<file path="config.mk">
export PLATFORM = asap7
export DESIGN_NAME = rr_arb_slot
export DESIGN_NICKNAME = d
export VERILOG_FILES = /design/src/rtl/rr_arb_pkg.sv /design/src/rtl/rr_pick.sv /design/src/rtl/rr_arb_slot.sv
export SDC_FILE = /design/constraint.sdc
export NUM_CORES = 1
export LEC_CHECK = 0
export BUFFER_PORTS_ARGS = -buffer_cell BUFx2_ASAP7_75t_R
export CAP_MARGIN = 15
export CORE_MARGIN = 2
export CORE_UTILIZATION = 55
export CORNER = TC
export DETAILED_ROUTE_END_ITERATION = 7
export GPL_ROUTABILITY_DRIVEN = 0
export PLACE_DENSITY = 0.79
export SETUP_SLACK_MARGIN = 15.0
export SYNTH_ARGS = -nofsm -noshare
export SYNTH_HDL_FRONTEND = slang
export SYNTH_HIERARCHICAL = 1
export SYNTH_MINIMUM_KEEP_SIZE = 0
export SYNTH_SLANG_ARGS = --single-unit
export TNS_END_PERCENT = 50
</file>
<file path="constraint.sdc">
# times in ps, capacitances in fF
create_clock -name clk -period 720 [get_ports clk]
set_input_delay 108 -clock clk [delete_from_list [all_inputs] [get_ports clk]]
set_output_delay 108 -clock clk [all_outputs]
set_load 10 [all_outputs]
</file>
<file path="src/rtl/rr_arb_pkg.sv">
// Shared constants and elaboration helpers for the slot-limited round-robin arbiter.
package rr_arb_pkg;

  localparam int REQ_NUM_DEF  = 4;
  localparam int MAX_HOLD_DEF = 8;

  // Ceiling log2, usable in parameter expressions.
  function automatic int clog2(input int value);
    int r;
    r = 0;
    for (int i = 0; i < 31; i++) begin
      if ((1 << i) < value) r = i + 1;
    end
    return r;
  endfunction

endpackage

</file>
<file path="src/rtl/rr_pick.sv">
// Rotating-priority encoder: lowest set bit of vec searched circularly from start.
module rr_pick #(
  parameter int N     = 4,
  parameter int IDX_W = 2
) (
  input  logic [N-1:0]     vec,
  input  logic [IDX_W-1:0] start,
  output logic [N-1:0]     onehot,
  output logic             found
);

  logic [2*N-1:0] dbl;
  logic [2*N-1:0] below;
  logic [2*N-1:0] masked;
  logic [2*N-1:0] lowest;

  // Lower copy hides bits under start; the upper copy supplies the wrap-around.
  assign below  = ((2*N)'(1) << start) - (2*N)'(1);
  assign dbl    = {vec, vec};
  assign masked = dbl & ~below;
  assign lowest = masked & (~masked + (2*N)'(1));
  assign onehot = lowest[N-1:0] | lowest[2*N-1:N];
  assign found  = |vec;

endmodule

</file>
<file path="src/rtl/rr_arb_slot.sv">
// Round-robin arbiter with time-slice limit, owner lock and back-to-back handover.
module rr_arb_slot
  import rr_arb_pkg::*;
#(
  parameter int REQ_NUM  = REQ_NUM_DEF,
  parameter int MAX_HOLD = MAX_HOLD_DEF,
  parameter int IDX_W    = clog2(REQ_NUM),
  parameter int HOLD_W   = (clog2(MAX_HOLD + 1) < 1) ? 1 : clog2(MAX_HOLD + 1)
) (
  input  logic               clk,
  input  logic               rst_n,
  input  logic [REQ_NUM-1:0] req,
  input  logic               lock,
  output logic [REQ_NUM-1:0] grant,
  output logic               grant_vld,
  output logic [IDX_W-1:0]   grant_idx,
  output logic [HOLD_W-1:0]  hold_cnt
);

  localparam logic [HOLD_W-1:0] HOLD_SAT =
    (MAX_HOLD == 0) ? {HOLD_W{1'b1}} : HOLD_W'(MAX_HOLD - 1);
  localparam logic [IDX_W-1:0] LAST_IDX = IDX_W'(REQ_NUM - 1);
  localparam bit SLICE_EN = (MAX_HOLD != 0);

  logic [IDX_W-1:0]   ptr;
  logic [IDX_W-1:0]   ptr_nxt;
  logic [IDX_W-1:0]   after_owner;
  logic [REQ_NUM-1:0] waiters;
  logic [REQ_NUM-1:0] idle_oh;
  logic [REQ_NUM-1:0] hand_oh;
  logic               idle_found;
  logic               hand_found;
  logic               owned;
  logic               drop;
  logic               slice;
  logic               release_now;
  logic [REQ_NUM-1:0] grant_nxt;
  logic               vld_nxt;
  logic [HOLD_W-1:0]  hold_nxt;

  function automatic logic [IDX_W-1:0] oh2idx(input logic [REQ_NUM-1:0] oh);
    logic [IDX_W-1:0] idx;
    idx = '0;
    for (int i = 0; i < REQ_NUM; i++) begin
      if (oh[i]) idx = idx | IDX_W'(i);
    end
    return idx;
  endfunction

  assign owned       = grant_vld;
  assign waiters     = req & ~grant;
  assign after_owner = (grant_idx == LAST_IDX) ? '0 : grant_idx + 1'b1;
  assign drop        = ~|(req & grant);
  assign slice       = SLICE_EN && !lock && (hold_cnt == HOLD_SAT) && (|waiters);
  assign release_now = owned && (drop || slice);

  rr_pick #(.N(REQ_NUM), .IDX_W(IDX_W)) u_pick_idle (
    .vec    (req),
    .start  (ptr),
    .onehot (idle_oh),
    .found  (idle_found)
  );

  // Handover search starts just past the outgoing owner so it becomes lowest priority.
  rr_pick #(.N(REQ_NUM), .IDX_W(IDX_W)) u_pick_hand (
    .vec    (waiters),
    .start  (after_owner),
    .onehot (hand_oh),
    .found  (hand_found)
  );

  always_comb begin
    grant_nxt = grant;
    vld_nxt   = grant_vld;
    ptr_nxt   = ptr;
    hold_nxt  = hold_cnt;
    if (!owned) begin
      grant_nxt = idle_oh;
      vld_nxt   = idle_found;
      hold_nxt  = '0;
    end else if (release_now) begin
      grant_nxt = hand_oh;
      vld_nxt   = hand_found;
      ptr_nxt   = after_owner;
      hold_nxt  = '0;
    end else if (hold_cnt != HOLD_SAT) begin
      hold_nxt  = hold_cnt + 1'b1;
    end
  end

  always_ff @(posedge clk or negedge rst_n) begin
    if (!rst_n) begin
      grant     <= '0;
      grant_vld <= 1'b0;
      grant_idx <= '0;
      hold_cnt  <= '0;
      ptr       <= '0;
    end else begin
      grant     <= grant_nxt;
      grant_vld <= vld_nxt;
      grant_idx <= oh2idx(grant_nxt);
      hold_cnt  <= hold_nxt;
      ptr       <= ptr_nxt;
    end
  end

endmodule

</file>
==> results list, run 1 <==
* Run status: completed
- Starting density of the core: roughly 58%
* Maximum vdd drop: 0.003458 V
- Antenna cells: 0
- Buffers inserted during post-CTS setup optimization: 0
* Final setup margin: slightly below 400 ps
- Highest net fanout along the worst path: 8
* Mean instance size in the synthesized netlist: 0.1260 um2
* Utilization after layout: about two thirds
* Sinks on Clock Net: 13
- The first global-routing pass estimated ~510 um of wire.
* Path category of the worst min-delay check: primary input to asynchronous set/reset pin
- Clock root buffer: BUFx2
- Global routing used 4.346% of the available tracks.
- Post-synth design cell area: ~16 um2
- Rel. slew slack: 72.51%
* Setup Total Neg Slack: 0 ps
- Max-cap violations in this run came to 0.
* Total power density per cell area: ~8700 nW/um2
- The worst setup path is of the flop to output pin kind.
* Total clock buffers created by CTS: 3
* Vias in the first global route: between 1000 and 1500
- Register bit total from synthesis: 13
- After global routing the overflow that remains totals 0.
- Clock insertion delay at the later pin of the skew report: 42 ps
- Clock buffer depth: 2
- Area share of the largest cell type after synthesis: 31.30%
* Synth top area cells: DFFASRHQNx1, BUFx6f, INVx1
- Cts-stage hold buffer count: 0
* Leakage power of the design: between 10 and 15 nW
- After synthesis, the share of flip-flops with an asynchronous set or reset is between 90% and 100%.
* IO Count: 18
- Via density: 6.405
- For this block, the routed nets add up to around 310 um of wire.
- Post-CTS repair changed the size of 0 cells.
* Most area-hungry cell type in the Yosys netlist: DFFASRHQNx1
* Layout net count: 160
* Depth of the CTS H-tree: 1
* Number of synthesis warnings: 34
- Arr. time, crit path: approximately 220 ps
* Leading post-synthesis cells by instance count: INVx1, DFFASRHQNx1, AO21x1
* Worst-path clk slew: roughly 23 ps
* Core region area: between 20 and 30 um2
- Subtracting the final worst setup slack from the clock period gives ~320 ps.
- The number of different library cells used by synthesis comes to 31.
- Final routed wire length divided by cell count: 1.626 um
- Worst setup timing slack at the placement stage: around 370 ps
- STA classifies the critical path endpoint as an output pin.
- Once detail routing completed, the nets flagged for antenna violations numbered 0.
- For this run, the detailed router's first-pass iteration total came to 3.
- Primary flip-flop cell chosen by synthesis mapping: DFFASRHQNx1
* Remaining routing DRC violations: 0
* DRT iter0 DRCs: slightly above 40
- TritonCTS built the clock tree.
- The design draws approximately 0.16 mW.
* Number of hold violations in the final report: 0
- Element type at the critical path start: flop
* Total Die Area: ~87 um2
* RSZ-0062 raised after global routing: no
- Across all layers, the routed design uses ~1200 vias.
- STA puts the critical path data required time at between 600 and 700 ps.
- Syn Inst Count: between 100 and 150
- Seq/Total Area, Yosys: between 30% and 40%
* Setup-failing EPs final: 0
- Worst clock skew on the final layout: ~2.8 ps
- Transition at the pin with the smallest max-transition slack: ~90 ps
- Pin count of the biggest net entering global routing: 14
- Placed wire-length estimate after detailed placement: 252.1 um
- In this run the vertical extent of the chip is around 9.4 um.
- The area growth from synthesis to layout is 14.54%.
* Floorplan row count: 19
- Buffers added on ports: 17
* Layout cell share with drive strength beyond 1: 38.16%
* Maximum clock frequency: between 3000 and 4000 MHz
* Portion of the clock cycle consumed by the worst path in the final layout: around 45%
- Horizontal die dimension: a little over 9 um
* Pins over their slew limit: 0
- Most numerous cell in the Yosys netlist: INVx1
worst paths after layout:
path | start | to | slack [ps] | cells past startpoint
setup / recovery | grant_vld | grant_vld | 397 | 2
setup reg to reg | grant_idx[0] | grant_idx[0] | 421 | 7
min in group clk | ptr[1] | ptr[1] | 75 | 2
hold / removal | rst_n | grant[0] | 64 | 1
hold reg to reg | ptr[1] | ptr[1] | 75 | 2
max in group asynchronous | rst_n | grant[1] | 638 | 1
cell families after synthesis:
kind of cell / Yosys count / synth area share (%)
DFF: 13 / 31.30
AOI/OAI and AO/OA: 43 / 32.78
and+or+nand+nor: 34 / 20.46
xor gates and xnor gates: 1 / 1.019
other: 1 / 0.2778
buffers and inverters: 33 / 14.17
registers in the layout (all words and copies together), names as in the netlist:
register,count
grant,4
hold_cnt,4
grant_idx,2
ptr,2
grant_vld,1
where the power goes:
group / internal [mW] / switching, mW
Sequential: 0.0294 / 0.00873
Combinational: 0.0399 / 0.0668
Clock: 0.00563 / 0.00665
placed cells by master, fill, tap and decap left out, types with 2 or more instances in the layout:
cell type and n:
AND2x2 8, AO21x1 9, AO22x1 3, AO32x1 2, AOI21x1 6, AOI22x1 4
BUFx2 21, DFFASRHQNx1 13, INVx1 19, INVx2 6, INVx4 2, NAND2x1 8
NAND3x1 2, OA211x2 7, OA21x2 3, OAI21x1 2, OAI22x1 2, OR2x2 7
OR3x1 4, TIEHIx1 13
metal layers:
| metal | track usage (%) | wire length, um | up-vias |
|---|---|---|---|
| M2 | 9.730 | 108 | 633 |
| M6 | 0 | 0 | 0 |
| M4 | 1.526 | 36 | 16 |
| M1 | - | - | 467 |
| M7 | 0 | 0 | - |
| M5 | 1.732 | 13 | 0 |
| M3 | 8.182 | 150 | 101 |
through the flow:
step	instance area, um2	cells	hold WS [ps]
after detailed placement	17.74	186	75.02
after global routing	18.04	190	62.75
after global placement	17.74	186	74.76
final	18.04	190	63.77
after floorplan	16.27	137	68.43
after CTS	18.04	190	64.84
worst max-delay path, stage by stage, from the launching register on:
cell and delay, ps:
DFFASRHQNx1 91, INVx1 34, BUFx2 45
final cells by class:
class                      count  area (um2)
tap                           38       1.108
inverter                      27       1.356
fill                         153       9.113
timing repair buffer          17       1.239
tie                           13      0.5686
clock buffer                   4      0.2916
sequential                    13       4.928
multi-input combinational     78       8.544
Note: power is estimated with default switching activity, not from simulation.
==> run 2: changes to the inputs <==
Clock period 720 ps to 311 ps, I/O delays scaled along.
==> results list, run 2 (same netlist as run 1, synthesis figures left out) <==
* Run status: completed (unchanged)
- RSZ-0062 raised after global routing: no (unchanged)
* Setup Total Neg Slack: 0 ps (unchanged)
- Overall die height: 9.350 um (unchanged)
* Largest registers: grant x4, hold_cnt x4 (unchanged)
- Crit end category: flop (was output pin)
- The peak fanout along the critical path came to 8 (unchanged).
* Core region area: 27.15 um2 (unchanged)
- Number of hold violations in the final report: 0 (unchanged)
- Most frequent cells in the layout: BUFx2, INVx1, DFFASRHQNx1, TIEHIx1, AO21x1 (unchanged).
* Wire length on M2: 125 um (was 108 um)
- The maximum number of pins on one net before global-route repair was 14 (unchanged).
- The number of I/O pins is 18 (unchanged).
- Layout cell share with drive strength beyond 1: 39.35% (was 38.16%)
* Detailed-routed wire length on M3: 153 um (was 150 um)
- Detailed-router iteration count before antenna repair: 4 (was 3)
- Remaining routing DRC violations: 0 (unchanged)
- Floorplan row count: 19 (unchanged)
* Starting density of the core: 58.00% (unchanged)
- Antenna cells: 0 (unchanged)
* Total Power: 0.3695 mW (was 0.1571 mW)
* Maximum vdd drop: 0.007952 V (was 0.003458 V)
* Leakage power of the design: 12.37 nW (was 11.99 nW)
* Via density: 6.295 (was 6.405)
* Post-place instance area: 18.01 um2 (was 17.74 um2)
- The average wire per cell in the routed design was 1.663 um (was 1.626 um).
* Horizontal die dimension: 9.350 um (unchanged)
- Worst-path clk slew: 25 ps (was 23 ps)
- Global-route wire length before repair: 524 um (was 508 um)
- The number of clock buffers inserted by TritonCTS is 3 (unchanged).
* Critical path start-end classification: flop to flop (was flop to output pin)
* Clock tree from TritonCTS: done (unchanged)
- Clock period minus final worst setup slack: about 270 ps
- The startpoint type of the worst setup path is a flop (unchanged).
* Rel. slew slack: 75.16% (was 72.51%)
* Total power density per cell area: 20190 nW/um2 (was 8712 nW/um2)
- Global Route Usage Sum: 4.553% (was 4.346%)
- Share of total power in the clock network: 7.9% (was 7.8%)
- Depth of the CTS H-tree: 1 (unchanged)
- Clock insertion delay at the later pin of the skew report: 42 ps (about the same)
- NetSw: 0.1926 mW (was 0.08218 mW)
- The net count of the finished layout is 163 (was 160).
- The worst clock skew came to 3.536 ps (was 2.835 ps).
* Transition at the pin with the smallest max-transition slack: 79.49 ps (was 87.98 ps)
* Setup-failing EPs final: 0 (unchanged)
* Cts-stage hold buffer count: 0 (unchanged)
- The number of gates resized after cts is 0 (unchanged).
* Maximum clock frequency: ~3700 MHz
- The number of vias in the routed layout is 1215 (was 1217).
- The remaining number of nets flagged by the antenna check after routing came to 0 (unchanged).
- The register share of total power was 22.4% (was 24.3%).
- The total routed wirelength was 321 um (was 309 um).
- The total grt overflow was 0 (unchanged).
* Layout Area Growth over Synthesis: 16.21% (was 14.54%)
- Path category of the worst min-delay check: primary input to asynchronous set/reset pin (unchanged)
- Final design instance area without fill: 18.30 um2 (was 18.04 um2)
* Reported max-cap violation count: 0 (unchanged)
* Portion of the clock cycle consumed by the worst path in the final layout: 87.16%
- The worst hold slack across all endpoints is 0.5050 ps (was 63.77 ps).
- The detailed-placement wirelength estimate is 261.3 um (was 252.1 um).
- The count of routing violations after the opening detailed-route iteration was 44 (was 41).
- The number of pins with negative max-slew slack in the final report is 0 (unchanged).
* Sinks on Clock Net: 13 (unchanged)
- Required time at the worst-slack endpoint: 334 ps (was 612 ps)
- Arr. time, crit path: 294 ps (was 215 ps)
- Detail Route M4 WL: 24 um (was 36 um)
- The clock tree root buffer cell is BUFx2 (unchanged).
* Most common cell after layout, fill and taps aside: BUFx2 (unchanged)
- Internal power contribution: 0.1769 mW (was 0.07493 mW)
* Relative contribution of combinational cells to total power: 69.7% (was 67.9%)
* Clock buffer depth: 2 (unchanged)
- The port buffer count came to 17 (unchanged).
- Total Die Area: 87.42 um2 (unchanged)
- The via count of the first global-routing pass was 1120 (was 1103).
- The switching power as a share of total power came to 52.12% (was 52.30%).
- The number of buffers inserted by post-CTS setup repair came to 0 (unchanged).
==> run 2: per-layer routing <==
metal  track usage (%)  vias to the layer above  part of all wire [%]
M1                   -                      473                     -
M2               9.899                      653                    39
M3               8.774                       71                    48
M4               1.433                       18                   7.5
M5               2.060                        0                   5.6
M6                   0                        0                     0
M7                   0                        -                     0
==> run 2: final cells by class <==
cell class / count / area, um2
fill: 164 / 8.850
multi-input combinational: 78 / 8.544
tap: 38 / 1.108
sequential: 13 / 4.928
inverter: 27 / 1.356
tie: 13 / 0.5686
clock buffer: 4 / 0.2916
timing repair buffer: 20 / 1.502
==> run 2: through the flow <==
stage	utilization (%)	setup slack (ps)	std cells
detailed placement	66.33	30.71	189
CTS	67.40	41.70	193
finish	67.40	39.93	193
global placement	66.33	36.77	189
global route	67.40	34.31	193
floorplan	-	24.42	137
==> run 2: power groups by stage <==
stage | sequential (mW) | combinational, mW | clock, mW
detailed placement | 0.0840 | 0.257 | 0
floorplan | 0.0845 | 0.240 | 0
finish | 0.0828 | 0.258 | 0.0291
CTS | 0.0826 | 0.258 | 0.0295
global route | 0.0836 | 0.268 | 0.0315
global placement | 0.0836 | 0.254 | 0
==> run 2: worst paths after layout <==
path	startpoint	to	slack [ps]	cells after the start
max	grant[0]	grant_idx[1]	40	5
min	rst_n	hold_cnt[3]	0.5	1
max reg2reg	grant[0]	grant_idx[1]	40	5
min reg2reg	ptr[0]	ptr[0]	73	2
max in group asynchronous	rst_n	grant_idx[0]	290	1
min in group clk	req[1]	grant_vld	64	3
==> run 2: critical path: stages, from the launching register on <==
cell and delay (ps):
DFFASRHQNx1 66, AND2x2 46, NOR3x1 19, OA33x2 51
OA222x2 46, NAND3x1 20
==> run 3: changes to the inputs <==
Settings changed: CORE_UTILIZATION 55 to 45, PLACE_DENSITY 0.79 to 0.67, SLEW_MARGIN from default to 20.
==> results list, run 3 (same netlist as run 1, synthesis figures left out) <==
- Run status: completed (unchanged).
- The internal power component was 0.1792 mW (was 0.1769 mW).
- The type of the worst min-delay path is primary input to asynchronous set/reset pin (unchanged).
- Number of hold violations in the final report: 0 (unchanged)
- The core footprint was 33.07 um2 (was 27.15 um2).
- Worst setup timing slack at the placement stage: 31.13 ps (was 30.71 ps)
- Clock insertion delay at the later pin of the skew report: 41 ps (was 42 ps)
- The number of gates resized after cts is 0 (unchanged).
- The combinational fraction of design power was 70.1% (was 69.7%).
* Critical path start-end classification: flop to flop (unchanged)
- The total grt overflow is 0 (unchanged).
- Buffers inserted during post-CTS setup optimization: 0 (unchanged)
- Number of routed nets with antenna violations: 0 (unchanged)
- RSZ-0062 raised after global routing: no (unchanged)
- The port buffer count is 17 (unchanged).
- Required time at the worst-slack endpoint: 333 ps (was 334 ps)
- The number of pins with negative max-slew slack in the final report was 0 (unchanged).
* Maximum vdd drop: 0.008188 V (was 0.007952 V)
* Detail Route M4 WL: 22 um (was 24 um)
- The total of endpoints with negative setup slack in the final report came to 0 (unchanged).
- Remaining routing DRC violations: 0 (unchanged)
* Layout net count: 164 (was 163)
* Share of total power in the clock network: 7.6% (was 7.9%)
- Clock root buffer: BUFx2 (unchanged)
- Highest net fanout along the worst path: 8 (unchanged)
- Transition at the pin with the smallest max-transition slack: 81.75 ps (was 79.49 ps)
- Cts-stage hold buffer count: 0 (unchanged)
- Layout cell share with drive strength beyond 1: 39.74% (was 39.35%)
- Critical Path, Cell by Cell: AND2x2 -> NOR3x1 -> OA33x2 -> OA222x2 -> NAND3x1 (unchanged).
- Sinks on Clock Net: 13 (unchanged)
- Arr. time, crit path: 291 ps (was 294 ps)
- The family with the most delay on the worst path is compound AO/OA/AOI/OAI gates (unchanged).
- Clock period minus final worst setup slack: 268.2 ps (was 271.1 ps)
- Clock tree from TritonCTS: done (unchanged)
- Element type at the critical path start: flop (unchanged)
* Crit end category: flop (unchanged)
- Global-route wire length before repair: 527 um (was 524 um)
* DRT iter0 DRCs: 36 (was 44)
- Launch instance of the worst register-to-register path: grant[0] (unchanged)
* Via density: 6.232 (was 6.295)
- The detailed-placement wirelength estimate came to 272.1 um (was 261.3 um).
- The post-route M2 wirelength is 120 um (was 125 um).
- Largest registers: grant x4, hold_cnt x4 (unchanged)
- The register share of total power came to 22.2% (was 22.4%).
* Most common cell after layout, fill and taps aside: BUFx2 (unchanged)
- The worst clock skew was 2.931 ps (was 3.536 ps).
- Switching Fraction: 51.71% (was 52.12%)
* Floorplan row count: 21 (was 19)
- Utilization after layout: 55.95% (was 67.40%)
* Rel. slew slack: 74.45% (was 75.16%)
- Pin count of the biggest net entering global routing: 14 (unchanged)
- Starting density of the core: 47.62% (was 58.00%)
- Leakage power of the design: 12.48 nW (was 12.37 nW)
- Detailed-router iteration count before antenna repair: 2 (was 4)
- The area of the die is 98.31 um2 (was 87.42 um2).
- NetSw: 0.1919 mW (was 0.1926 mW)
* Total buffers and inverters traversed by the critical path: 0 (unchanged)
* Clock buffer depth: 2 (unchanged)
- Detailed-routed wire length on M3: 166 um (was 153 um)
* Worst-path clk slew: 23 ps (was 25 ps)
* Overall die height: 9.915 um (was 9.350 um)
- Final setup margin: 42.79 ps (was 39.93 ps)
- The maximum single-stage delay on the critical path is 65 ps (was 66 ps).
- The number of I/O pins was 18 (unchanged).
* Antenna cells: 0 (unchanged)
- The via count of the first global-routing pass is 1162 (was 1120).
- The library cell contributing the largest single delay on the critical path was DFFASRHQNx1 (unchanged).
* Horizontal die dimension: 9.915 um (was 9.350 um)
- Reported max-cap violation count: 0 (unchanged)
- Global Route Usage Sum: 4.088% (was 4.553%)
- Launch point of the critical path: grant[0] (unchanged)
* Total Power: 0.3711 mW (was 0.3695 mW)
- Most frequent cells in the layout: BUFx2, INVx1, DFFASRHQNx1, TIEHIx1, AO21x1 (unchanged)
- Total clock buffers created by CTS: 3 (unchanged)
- The highest achievable clock rate came to 3728 MHz (was 3689 MHz).
- The total routed wirelength came to 327 um (was 321 um).
* Setup Total Neg Slack: 0 ps (unchanged)
* Final routed wire length divided by cell count: 1.652 um (was 1.663 um)
- The layout overhead on the synthesized area was 17.50% (was 16.21%).
- Total power density per cell area: 20060 nW/um2 (was 20190 nW/um2)
* Portion of the clock cycle consumed by the worst path in the final layout: 86.24% (was 87.16%)
- Depth of the CTS H-tree: 1 (unchanged)
- The number of vias in the routed layout is 1234 (was 1215).
==> run 3: cell types whose count changed in the layout (fill, tap and decap cells not counted) <==
cell	before	now
BUFx3	3	4
==> run 3: cell type report <==
type / count / area (um2)
Fill cell: 189 / 14.57
Multi-Input combinational cell: 78 / 8.544
Sequential cell: 13 / 4.928
Timing Repair Buffer: 21 / 1.589
Inverter: 27 / 1.356
Tap cell: 42 / 1.225
Tie cell: 13 / 0.5686
Clock buffer: 4 / 0.2916
==> run 3: power groups by stage <==
stage               Sequential, mW  Combinational, mW  Clock, mW
finish                      0.0825              0.260     0.0282
global route                0.0833              0.270     0.0308
CTS                         0.0823              0.261     0.0290
detailed placement          0.0838              0.260          0
global placement            0.0836              0.258          0
floorplan                   0.0845              0.240          0
==> run 3: worst paths after layout <==
path                           endpoint  slack (ps)  depth (start not counted)
max                        grant_idx[1]          43                          5
min                            grant[0]           3                          1
max reg2reg                grant_idx[1]          43                          5
min reg2reg                      ptr[0]          74                          2
max in group asynchronous        ptr[0]         288                          1
min in group clk              grant_vld          68                          3
==> run 3: per-layer routing <==
metal | vias to the layer above | global-route usage (%) | share of wire, %
M1 | 475 | - | -
M2 | 673 | 8.649 | 37
M3 | 67 | 8.487 | 51
M4 | 19 | 1.066 | 6.7
M5 | 0 | 1.626 | 5.2
M6 | 0 | 0 | 0
M7 | - | 0 | 0
==> run 3: metrics by stage <==
step	hold WS [ps]	area (um2)	instances
2_1_floorplan	25.49	16.27	137
3_3_place_gp	52.57	18.21	194
3_5_place_dp	52.99	18.21	194
4_1_cts	2.816	18.50	198
5_1_grt	1.187	18.50	198
6_report	2.618	18.50	198
